--- src/rtl/fetch_unit_pkg.sv ---
// Shared fetch-stage definitions: PC select codes, branch condition codes,
// IR field positions and register-select one-hot codes.
package fetch_unit_pkg;

    localparam logic [1:0] PC_SEL_INC  = 2'b00;
    localparam logic [1:0] PC_SEL_BR   = 2'b01;
    localparam logic [1:0] PC_SEL_DP   = 2'b10;
    localparam logic [1:0] PC_SEL_HOLD = 2'b11;

    localparam logic [2:0] COND_AL = 3'b000;
    localparam logic [2:0] COND_EQ = 3'b001;
    localparam logic [2:0] COND_NE = 3'b010;
    localparam logic [2:0] COND_LT = 3'b011;
    localparam logic [2:0] COND_LE = 3'b100;

    localparam int IR_OPCODE_HI = 15;
    localparam int IR_OPCODE_LO = 13;
    localparam int IR_OP_HI     = 12;
    localparam int IR_OP_LO     = 11;
    localparam int IR_RN_HI     = 10;
    localparam int IR_RN_LO     = 8;
    localparam int IR_RD_HI     = 7;
    localparam int IR_RD_LO     = 5;
    localparam int IR_SH_HI     = 4;
    localparam int IR_SH_LO     = 3;
    localparam int IR_RM_HI     = 2;
    localparam int IR_RM_LO     = 0;

    localparam logic [2:0] NSEL_RN = 3'b100;
    localparam logic [2:0] NSEL_RD = 3'b010;
    localparam logic [2:0] NSEL_RM = 3'b001;

    localparam int STATUS_N = 2;
    localparam int STATUS_V = 1;
    localparam int STATUS_Z = 0;

    function automatic logic [15:0] sext5(input logic [4:0] v);
        return {{11{v[4]}}, v};
    endfunction

    function automatic logic [15:0] sext8(input logic [7:0] v);
        return {{8{v[7]}}, v};
    endfunction

endpackage

--- src/rtl/fetch_unit_branch_cond.sv ---
// Branch condition evaluator: decides whether a pc_sel=branch load is taken
// given the IR condition field and the {N,V,Z} status flags.
module branch_cond
    import fetch_unit_pkg::*;
(
    input  logic [2:0] cond,
    input  logic [2:0] status,
    input  logic       cond_br,
    output logic       take
);

    logic n_s;
    logic v_s;
    logic z_s;
    logic cond_true_s;

    assign n_s = status[STATUS_N];
    assign v_s = status[STATUS_V];
    assign z_s = status[STATUS_Z];

    // Condition table; unconditional branches ignore the flags entirely
    always_comb begin
        cond_true_s = 1'b0;
        case (cond)
            COND_AL: cond_true_s = 1'b1;
            COND_EQ: cond_true_s = z_s;
            COND_NE: cond_true_s = ~z_s;
            COND_LT: cond_true_s = n_s ^ v_s;
            COND_LE: cond_true_s = (n_s ^ v_s) | z_s;
            default: cond_true_s = 1'b0;
        endcase
        if (cond_br) begin
            take = cond_true_s;
        end else begin
            take = 1'b1;
        end
    end

endmodule

--- src/rtl/fetch_unit.sv ---
// Instruction fetch / address generation: PC, IR and data address registers,
// IR field decode, branch resolution and a retired-instruction counter.
module fetch_unit
    import fetch_unit_pkg::*;
#(
    parameter int          PC_W     = 9,
    parameter int unsigned RESET_PC = 0,
    parameter int          CNT_W    = 16
) (
    input  logic             clk,
    input  logic             reset_n,
    input  logic             load_ir,
    input  logic             load_pc,
    input  logic             reset_pc,
    input  logic             addr_sel,
    input  logic             load_addr,
    input  logic [1:0]       pc_sel,
    input  logic             cond_br,
    input  logic [2:0]       nsel,
    input  logic             halt,
    input  logic [15:0]      mem_rdata,
    input  logic [15:0]      datapath_out,
    input  logic [2:0]       status,
    output logic [15:0]      ir,
    output logic [2:0]       opcode,
    output logic [1:0]       op,
    output logic [2:0]       reg_num,
    output logic [1:0]       sh,
    output logic [15:0]      sximm5,
    output logic [15:0]      sximm8,
    output logic [2:0]       cond,
    output logic [PC_W-1:0]  pc,
    output logic [PC_W-1:0]  mem_addr,
    output logic             branch_taken,
    output logic [CNT_W-1:0] instr_count
);

    localparam logic [PC_W-1:0] RESET_PC_V = PC_W'(RESET_PC);

    logic [PC_W-1:0]  pc_q,   pc_d;
    logic [15:0]      ir_q,   ir_d;
    logic [PC_W-1:0]  addr_q, addr_d;
    logic [CNT_W-1:0] cnt_q,  cnt_d;
    logic             bt_q,   bt_d;

    logic [PC_W-1:0]  pc_inc_s;
    logic [PC_W-1:0]  br_target_s;
    logic             take_s;
    logic             unused_s;

    assign unused_s = ^datapath_out[15:PC_W];

    assign opcode = ir_q[IR_OPCODE_HI:IR_OPCODE_LO];
    assign op     = ir_q[IR_OP_HI:IR_OP_LO];
    assign cond   = ir_q[IR_RN_HI:IR_RN_LO];
    assign sh     = ir_q[IR_SH_HI:IR_SH_LO];
    assign sximm5 = sext5(ir_q[4:0]);
    assign sximm8 = sext8(ir_q[7:0]);

    assign ir           = ir_q;
    assign pc           = pc_q;
    assign instr_count  = cnt_q;
    assign branch_taken = bt_q;
    assign mem_addr     = addr_sel ? pc_q : addr_q;

    // The PC already points past the branch when it executes, so the offset is applied to pc_q
    assign pc_inc_s    = pc_q + PC_W'(1);
    assign br_target_s = pc_q + sximm8[PC_W-1:0];

    branch_cond u_branch_cond (
        .cond    (ir_q[IR_RN_HI:IR_RN_LO]),
        .status  (status),
        .cond_br (cond_br),
        .take    (take_s)
    );

    // Register-number select with Rn > Rd > Rm priority
    always_comb begin
        reg_num = 3'b000;
        if ((nsel & NSEL_RN) != 3'b000) begin
            reg_num = ir_q[IR_RN_HI:IR_RN_LO];
        end else if ((nsel & NSEL_RD) != 3'b000) begin
            reg_num = ir_q[IR_RD_HI:IR_RD_LO];
        end else if ((nsel & NSEL_RM) != 3'b000) begin
            reg_num = ir_q[IR_RM_HI:IR_RM_LO];
        end else begin
            reg_num = 3'b000;
        end
    end

    // Next-state logic: halt freezes everything, reset_pc outranks load_pc
    always_comb begin
        pc_d   = pc_q;
        ir_d   = ir_q;
        addr_d = addr_q;
        cnt_d  = cnt_q;
        bt_d   = 1'b0;
        if (halt) begin
            bt_d = 1'b0;
        end else begin
            if (reset_pc) begin
                pc_d = RESET_PC_V;
            end else if (load_pc) begin
                case (pc_sel)
                    PC_SEL_INC: pc_d = pc_inc_s;
                    PC_SEL_BR: begin
                        if (take_s) begin
                            pc_d = br_target_s;
                            bt_d = 1'b1;
                        end else begin
                            pc_d = pc_inc_s;
                        end
                    end
                    PC_SEL_DP:   pc_d = datapath_out[PC_W-1:0];
                    PC_SEL_HOLD: pc_d = pc_q;
                    default:     pc_d = pc_q;
                endcase
            end else begin
                pc_d = pc_q;
            end
            if (load_ir) begin
                ir_d  = mem_rdata;
                cnt_d = cnt_q + CNT_W'(1);
            end else begin
                ir_d  = ir_q;
                cnt_d = cnt_q;
            end
            if (load_addr) begin
                addr_d = datapath_out[PC_W-1:0];
            end else begin
                addr_d = addr_q;
            end
        end
    end

    // State registers
    always_ff @(posedge clk or negedge reset_n) begin
        if (!reset_n) begin
            pc_q   <= RESET_PC_V;
            ir_q   <= 16'h0000;
            addr_q <= '0;
            cnt_q  <= '0;
            bt_q   <= 1'b0;
        end else begin
            pc_q   <= pc_d;
            ir_q   <= ir_d;
            addr_q <= addr_d;
            cnt_q  <= cnt_d;
            bt_q   <= bt_d;
        end
    end

endmodule

--- config.mk ---
export PLATFORM = asap7
export DESIGN_NAME = fetch_unit
export DESIGN_NICKNAME = d
export VERILOG_FILES = /design/src/rtl/fetch_unit_pkg.sv /design/src/rtl/fetch_unit_branch_cond.sv /design/src/rtl/fetch_unit.sv
export SDC_FILE = /design/constraint.sdc
export NUM_CORES = 1
export LEC_CHECK = 0
export BUFFER_PORTS_ARGS = -buffer_cell BUFx2_ASAP7_75t_R
export CAP_MARGIN = 5
export CORE_MARGIN = 1
export CORE_UTILIZATION = 50
export CORNER = BC
export CTS_BUF_LIST = BUFx8_ASAP7_75t_R
export CTS_CLUSTER_DIAMETER = 20
export DETAILED_ROUTE_END_ITERATION = 6
export PLACE_DENSITY = 0.81
export SLEW_MARGIN = 5
export SYNTH_ARGS = -nofsm -noshare
export SYNTH_HDL_FRONTEND = slang
export SYNTH_HIERARCHICAL = 1
export SYNTH_MINIMUM_KEEP_SIZE = 0
export SYNTH_SLANG_ARGS = --single-unit
--- constraint.sdc ---
# times in ps, capacitances in fF
create_clock -name clk -period 360 [get_ports clk]
set_input_delay 0 -clock clk [delete_from_list [all_inputs] [get_ports clk]]
set_output_delay 0 -clock clk [all_outputs]
set_load 5 [all_outputs]
# Yosys cells after proc, flatten, opt, wreduce, memory -nomap -nowiden
# Index checks and enable logic that the tools add are counted.
# word_totals
ff_bits	51
inputBits	49
out_inout_bits	96
wordCells	41
# op_classes
n_addsub	3
n_eq_ne	8
muxes	15
bitwise_logic	4
reduce_logical	6
# ops
operator	n
9-bit two-way mux	4
9-bit case mux with 3 select lines	1
16-bit by 1-bit adder with 16-bit output, second input constant	1
9-bit by 1-bit adder with 9-bit output, second input constant	1
9-bit adder	1
3-bit two-way mux	3
3-bit by 2-bit == test with 1-bit output, second input constant	2
1-bit two-way mux	6
1-bit case mux with 5 select lines	1
2-bit == test, second input constant	2
2-bit AND reduction	2
3-bit by 1-bit == test with 1-bit output, second input constant	1
3-bit == test, second input constant	1
3-bit zero test	1
3-bit AND reduction	1
2-bit by 1-bit == test with 1-bit output, second input constant	1
2-bit zero test	1
2-bit != test, second input constant	1
1-bit NOT	2
2-bit nonzero test	1
1-bit bitwise OR	1
1-bit bitwise XOR	1

# Depth between registers and ports, before layout
# Gate-level depths: netlist of the first run.
# logic_depth
ltp_word	9
depth_mapped	11

# By module
# The synthesis of the first run kept the hierarchy.
# modules_own_cells
mod	n_inst	cells_per_inst	area_per_inst_um2
fetch_unit	1	374	48.231
branch_cond	1	10	0.948

# Least setup slack after synthesis of the first run
# OpenSTA, ideal clock, no wires.
# synth_path
kind	register to register
start	reg pc_q[1], in the netlist pc[1]
end	reg pc_q[7], in the netlist pc[7]
setup_ps	5.5
t_arrival_ps	274.2
t_required_ps	354.5
setup_slack_ps	80.3
path_stages_with_launch	10
n_path_buf	0
synth_period_minus_slack_ps	279.7
path_cell_list	DFFASRHQNx1 -> INVx1 -> FAx1 -> FAx1 -> MAJx2 -> AO221x1 -> AND4x1 -> NOR3x1 -> AO32x1 -> AO21x1
# synth_via
elab_chain_cells	5
elab_cells_between_ends	6
cone_classes	2 x add/sub; 4 x mux
# synth_rtl
element	line_no	text
from (decl)	fetch_unit.sv:40	logic [PC_W-1:0] pc_q, pc_d;
from (signal assigned)	fetch_unit.sv:145	pc_q <= pc_d;
9-bit by 1-bit adder with 9-bit output or 9-bit adder (tied branches)	fetch_unit.sv:67, fetch_unit.sv:68	
9-bit two-way mux	fetch_unit.sv:107	if (take_s) begin
9-bit case mux with 3 select lines *	fetch_unit.sv:104	case (pc_sel)
9-bit two-way mux *	fetch_unit.sv:103	end else if (load_pc) begin
9-bit two-way mux *	fetch_unit.sv:101	if (reset_pc) begin
# Every way passes the cells marked *; elsewhere a longest branch is shown, timed or not. The select of a mux whose other input is x is not followed.
# A chain may end at the register's enable or synchronous reset.

# Final worst setup path of the first run
# Same ends and word-level chain as after synthesis.

==> results.yml, run 1 <==
route:
  wl_per_cell_um: 1.73
  route.final.wire_length_mm: 1.15
  num_vias: 4168
  drc_errors: 0
  final_antenna_net_count: 0
  detail_route.vias_per_cell: 6.28
  dr.first_iter.drc_count: 121
  dr.pass1.iters: 4
synth:
  area_share_of_the_largest_cell_type_after_synthesis_pct: 39.3
  synth_comb_area_leader: "compound AO/OA/AOI/OAI gates"
  synthFlopType: "DFFASRHQNx1_ASAP7_75t_R"
  synth_cell_type_count: 32
  synthesis.instances: 384
  synth_area_leaders: "DFFASRHQNx1_ASAP7_75t_R (39%), BUFx2_ASAP7_75t_R (8.2%), XNOR2x2_ASAP7_75t_R (7.2%), AO21x1_ASAP7_75t_R (6.2%), INVx1_ASAP7_75t_R (5.5%)"
  synth.largest_area_cell: "DFFASRHQNx1_ASAP7_75t_R"
  synth_compound_area_share_pct: 17.6
  ys_seq_area_share_pct: 39.3
  ys_seq_elements: 51
  yosys.area_share.xor_xnor_pct: 9.49
  adder_cell_fraction_of_synth_area_pct: 2.70
  yosysWarnings: 33
  synthesized_area_per_cell_um2: 0.128
  synth.most_common_cell: "INVx1_ASAP7_75t_R"
  synth_simple_gate_area_share_pct: 16.8
  synth_area_um2: 49.2
  ys_async_sr_fraction_pct: 100
  synth.cells.most_frequent: "INVx1_ASAP7_75t_R (62), BUFx2_ASAP7_75t_R (55), DFFASRHQNx1_ASAP7_75t_R (51)"
power_and_ir_drop:
  clock_power_share_pct: 19.8
  power.share.sequential_pct: 32.1
  power.static_leakage_nw: 34.0
  comb_power_share_pct: 48.1
  p_int_mw: 0.456
  power.share.switching_pct: 41.5
  pwr_density_cell_mw_per_mm2: 11900
  irDropWorstVdd_mv: 4.38
  switchingPower_mw: 0.324
placement:
  preCtsSetupSlack_ps: 86.7
  place_area_um2: 59.4
  globalplace.congestion: 0.585
  portBuffers: 137
  hpwl_um: 844
setup_path:
  worstPathRequired_ps: 394
  cpMostUsedCell: "FAx1_ASAP7_75t_R"
  r2r_setup_slack_ps: 85
  cp_num_cells: 9
  crit_path_cell_trace: "INVx1 -> FAx1 -> FAx1 -> MAJx2 -> AO221x1 -> AND4x1 -> NOR3x1 -> AO32x1 -> AO21x1"
  cp_endpoint_kind: "flop"
  worst_r2r_src: "pc[1]"
  critPathSlowestCell: "DFFASRHQNx1_ASAP7_75t_R"
  critical_path.top_delay_family: "adder cells"
  worst-setup-path-type: "flop to flop"
  cp.buffers_inverters: 1
  worstRegToRegCells: 9
  cpPeakStageDelay_ps: 60
  worst_setup_path_start_kind: "flop"
  critical_path_arrival_ps: 310
  worstPathMaxFanout: 7
  r2r_end: "pc[7]"
worst_hold_path:
  hold_path.startpoint: "load_ir"
  hold-path-endpoint: "ir[0]"
  hold_path_class: "primary input to flop"
  hold_depth: 3
run_status:
  run_status: "finished clean"
run:
  max_cap_violations: 0
floorplan:
  die_area_um2: 142
  die_x_extent_um: 11.9
  die_y_um: 11.9
  initial_core_util_pct: 51.2
  coreArea_um2: 96.1
  rows: 36
  design.portCount: 145
cells_and_area:
  stdcell_area_um2: 65.6
  syn_to_final_growth_pct: 33.5
  nets_finish: 642
  n_antenna_cell: 0
  layout-drive-gt1-share_pct: 49.5
sta:
  worst_clock_skew_ps: 2.75
  setup_tns_ps: 0
  timing.final.max_slew_violations: 0
  finalCriticalPeriod_ps: 275
  hold_viol_final: 0
  final.setup.worst_slack_ps: 84.8
  unrepaired_setup_endpoints_after_global_routing: "false"
  worst_slew_pin_slew_ps: 172
  slew_headroom_pct: 46.1
  max_clock_freq_ghz: 3.63
  finalSetupViolCount: 0
  min_period_over_period_pct: 76.5
global_routing:
  grt_pass1_wl_mm: 1.82
  largest_net_degree_at_the_start_of_global_routing: 52
  grt_pass1_vias: 3967
  grtUsageTotal_pct: 9.85
  grt_overflow_total: 0
clock_network:
  postCtsSetupRepairBufs: 0
  cts_made_buffers: 5
  number_of_levels_in_the_clock_h_tree: 2
  number_of_sinks_on_the_clock_net: 51
  cts_hold_buf: 68
  clock_tree_from_tritoncts: "built"
  worst_skew_pair.late_latency_ps: 38
  root_buffer_master: "BUFx8_ASAP7_75t_R"
  ctsLongestPathBuffers: 2
  post_cts_resized: 0
  worst_setup_hold_path_clk_slew_ps: 16
[metal layers]
metal / global-route usage [%] / vias to the layer above / share of wire [%] / wire [um]
M7: 0 / - / 0 / 0
M6: 0 / 0 / 0 / 0
M5: 2.85 / 0 / 5.0 / 57
M4: 4.54 / 80 / 13 / 149
M3: 20.6 / 329 / 50 / 569
M2: 20.2 / 2189 / 32 / 372
M1: - / 1570 / - / -
[cell families (layout without fill, tap and decap cells)]
group	Yosys count	count (layout)
and+or+nand+nor	92	92
xor gates and xnor gates	29	29
other	1	51
AOI/OAI and AO/OA	83	83
DFF	51	51
adders and majority gates	9	9
buffers and inverters	119	277
[cell usage in the layout (no fill, tap or decap), types with 3 or more instances in the layout]
master and count:
AND2x2_ASAP7_75t_R 8, AND3x1_ASAP7_75t_R 20, AO21x1_ASAP7_75t_R 35, AO32x1_ASAP7_75t_R 10, AOI21x1_ASAP7_75t_R 4, BUFx2_ASAP7_75t_R 205
BUFx8_ASAP7_75t_R 6, DFFASRHQNx1_ASAP7_75t_R 51, INVx1_ASAP7_75t_R 62, MAJx2_ASAP7_75t_R 7, NAND2x1_ASAP7_75t_R 17, NOR2x1_ASAP7_75t_R 16
OA211x2_ASAP7_75t_R 6, OA21x2_ASAP7_75t_R 18, OAI21x1_ASAP7_75t_R 4, OR2x2_ASAP7_75t_R 8, OR3x1_ASAP7_75t_R 14, OR4x1_ASAP7_75t_R 3
OR5x1_ASAP7_75t_R 3, TIEHIx1_ASAP7_75t_R 51, XNOR2x2_ASAP7_75t_R 22, XOR2x2_ASAP7_75t_R 6
[how the worst max path moves through the flow]
stage          slack (ps)  startpoint    end
2_1_floorplan          80       pc[1]  pc[7]
3_3_place_gp           90       pc[1]  pc[7]
3_5_place_dp           87       pc[1]  pc[7]
4_1_cts                84       pc[1]  pc[7]
5_1_grt                76       pc[0]  pc[7]
6_report               85       pc[1]  pc[7]
[registers in the layout, summed over array words and instances, names as in the netlist]
name	cells
addr_q	9
branch_taken	1
instr_count	16
ir	16
pc	9
[area by class of cell]
| type | count | area (um^2) |
|---|---|---|
| Fill cell | 523 | 30.4 |
| Clock inverter | 2 | 0.190 |
| Clock buffer | 6 | 1.05 |
| Tap cell | 72 | 2.10 |
| Multi-Input combinational cell | 213 | 22.9 |
| Inverter | 63 | 2.78 |
| Tie cell | 51 | 2.23 |
| Timing Repair Buffer | 206 | 15.0 |
| Sequential cell | 51 | 19.3 |
[metrics by stage]
step / power (mW) / util [%] / instances / hold WS (ps)
6_report: 0.780 / 68.3 / 664 / 0.344
5_1_grt: 0.802 / 68.3 / 664 / 1.03
4_1_cts: 0.782 / 68.3 / 664 / 0.0262
3_5_place_dp: 0.612 / 61.9 / 588 / 16.0
3_3_place_gp: 0.608 / 61.9 / 588 / 16.1
2_1_floorplan: 0.538 / - / 434 / -16.9
[power by group through the flow]
stage / clock network (mW) / logic (mW) / registers [mW]
3_5_place_dp: 0 / 0.357 / 0.255
4_1_cts: 0.156 / 0.375 / 0.251
5_1_grt: 0.160 / 0.388 / 0.254
6_report: 0.155 / 0.375 / 0.251
3_3_place_gp: 0 / 0.354 / 0.254
2_1_floorplan: 0 / 0.292 / 0.247
[tightest hold or removal path, stage by stage]
cell and delay, ps:
BUFx2_ASAP7_75t_R 23, AND3x1_ASAP7_75t_R 16, AO21x1_ASAP7_75t_R 13
No activity file was read; power rests on OpenSTA's default activity.
==> inputs of run 2 (changes only) <==
Settings changed: CORE_UTILIZATION 50 to 47, PLACE_DENSITY 0.81 to 0.8.
Clock period 360 ps to 235 ps, I/O delays scaled along.
==> results.yml, run 2 (synthesis results as in run 1) <==
setup_path:
  worstPathRequired_ps: 260
  cp_endpoint_kind: "flop"
  critPathSlowestCell: "DFFASRHQNx1_ASAP7_75t_R"
  cpPeakStageDelay_ps: 47
  worst_setup_path_start_kind: "flop"
  worstPathMaxFanout: 2
  critical_path_arrival_ps: 270
  crit_path_cell_trace: "NOR2x1 -> FAx1 -> FAx1 -> MAJx2 -> AO221x1 -> AND4x1 -> OR3x1 -> AO21x1 -> AO21x1"
  worst-setup-path-type: "flop to flop"
clock_network:
  ctsLongestPathBuffers: 2
  worst_setup_hold_path_clk_slew_ps: 17
  worst_skew_pair.late_latency_ps: 40
  root_buffer_master: "BUFx8_ASAP7_75t_R"
  number_of_sinks_on_the_clock_net: 51
  cts_made_buffers: 5
  clock_tree_from_tritoncts: "built"
  number_of_levels_in_the_clock_h_tree: 2
global_routing:
  grtUsageTotal_pct: 9.61
  largest_net_degree_at_the_start_of_global_routing: 52
  grt_pass1_vias: 4117
  grt_overflow_total: 0
  grt_pass1_wl_mm: 1.90
route:
  dr.pass1.iters: 4
  drc_errors: 0
  detail_route.vias_per_cell: 6.19
  wl_per_cell_um: 1.73
  num_vias: 4258
  final_antenna_net_count: 0
  dr.first_iter.drc_count: 137
  route.final.wire_length_mm: 1.19
sta:
  slew_headroom_pct: 47.9
  worst_clock_skew_ps: 3.68
  worst_slew_pin_slew_ps: 167
  finalCriticalPeriod_ps: 245
  setup_tns_ps: -26.0
  unrepaired_setup_endpoints_after_global_routing: "true"
  final.setup.worst_slack_ps: -9.71
  finalSetupViolCount: 3
  min_period_over_period_pct: 104
  max_clock_freq_ghz: 4.09
  holdWs_ps: 1.16
  hold_viol_final: 0
  timing.final.max_slew_violations: 0
floorplan:
  die_x_extent_um: 12.2
  die_y_um: 12.2
  rows: 37
  coreArea_um2: 101
  design.portCount: 145
  die_area_um2: 150
  initial_core_util_pct: 48.5
cells_and_area:
  n_fill_cell: 545
  area.sequential_um2: 19.3
  nets_finish: 664
  layout.cells.most_common_list: "BUFx2_ASAP7_75t_R (196), INVx1_ASAP7_75t_R (57), DFFASRHQNx1_ASAP7_75t_R (51), TIEHIx1_ASAP7_75t_R (51), AO21x1_ASAP7_75t_R (35)"
  layout-drive-gt1-share_pct: 52.1
  syn_to_final_growth_pct: 38.4
  most_frequent_standard_cell_in_the_layout_excluding_fill_and_tap_cells: "BUFx2_ASAP7_75t_R"
  area_of_the_multi_input_gates_um2: 22.9
  n_antenna_cell: 0
placement:
  preCtsSetupSlack_ps: -8.59
  hpwl_um: 899
  portBuffers: 137
  globalplace.congestion: 0.591
run_status:
  run_status: "complete, but fails checks"
  failed_checks: "setup timing"
power_and_ir_drop:
  p_int_mw: 0.713
  power.share.switching_pct: 42.1
  power.static_leakage_nw: 36.7
  clock_power_share_pct: 19.1
  comb_power_share_pct: 50.2
  totalPowerFinal_mw: 1.23
  power.share.sequential_pct: 30.6
  pwr_density_cell_mw_per_mm2: 18100
  switchingPower_mw: 0.518
  irDropWorstVdd_mv: 6.52
run:
  max_cap_violations: 0
worst_hold_path:
  hold_path_class: "primary input to flop"
## run 2: changes by cell type in the layout (fill, tap and decap cells not counted), sizes merged
| cell | delta |
|---|---|
| CKINVDC | +1 |
| BUF | +21 |
## run 2: worst paths after layout
kind	start	end	slack [ps]	cells after the start
setup / recovery	ir[0]	pc[7]	-10	9
hold / removal	pc_sel[0]	pc[2]	1	3
setup reg to reg	ir[0]	pc[7]	-10	9
hold reg to reg	instr_count[15]	instr_count[15]	43	2
max in group asynchronous	reset_n	ir[6]	199	2
min in group asynchronous	reset_n	instr_count[0]	4	2
## run 2: metrics by stage
step                      cell area [um^2]  std cells  utilization, %
after global routing                  68.1        688            67.1
after CTS                             67.8        686            66.9
final                                 68.1        688            67.1
after floorplan                       51.4        434               -
after global placement                61.9        617            61.1
after detailed placement              61.9        617            61.1
## run 2: critical path: cells and delay by family, from the launching register on
family                   cells  cell delay (ps)
adder cells (fa/ha/maj)      3               79
AO/OA/AOI/OAI                3               49
flip-flops                   1               47
AND/OR/NAND/NOR              3               56
## run 2: per-layer routing
metal,track usage (%),vias up,wire length (um)
M1,-,1614,-
M2,20.0,2222,384
M3,19.6,337,574
M4,4.25,85,168
M5,3.29,0,65
M6,0,0,0
M7,0,-,0
## run 2: what timing repair did
item | CTS | global route
gates resized for setup | 1 | 2
setup buffers | 2 | 2
pin swaps | 9 | 10
endpoints found under the setup margin | 3 | 4
hold buffers | 59 | 0
hold endpoints to repair | 45 | 0
## run 2: power by group through the flow
stage / Clock, mW / Combinational [mW] / Sequential, mW
2_1_floorplan: 0 / 0.447 / 0.378
6_report: 0.236 / 0.618 / 0.377
5_1_grt: 0.245 / 0.640 / 0.381
4_1_cts: 0.237 / 0.615 / 0.377
3_5_place_dp: 0 / 0.587 / 0.382
3_3_place_gp: 0 / 0.582 / 0.381
## run 2: cell type report
| class | count | share of cell area [%] |
|---|---|---|
| multi-input combinational | 213 | 33.7 |
| clock buffer | 5 | 1.29 |
| sequential | 51 | 28.4 |
| clock inverter | 3 | 0.793 |
| inverter | 63 | 4.20 |
| timing repair buffer | 228 | 25.2 |
| tie | 51 | 3.28 |
| tap | 74 | 3.17 |
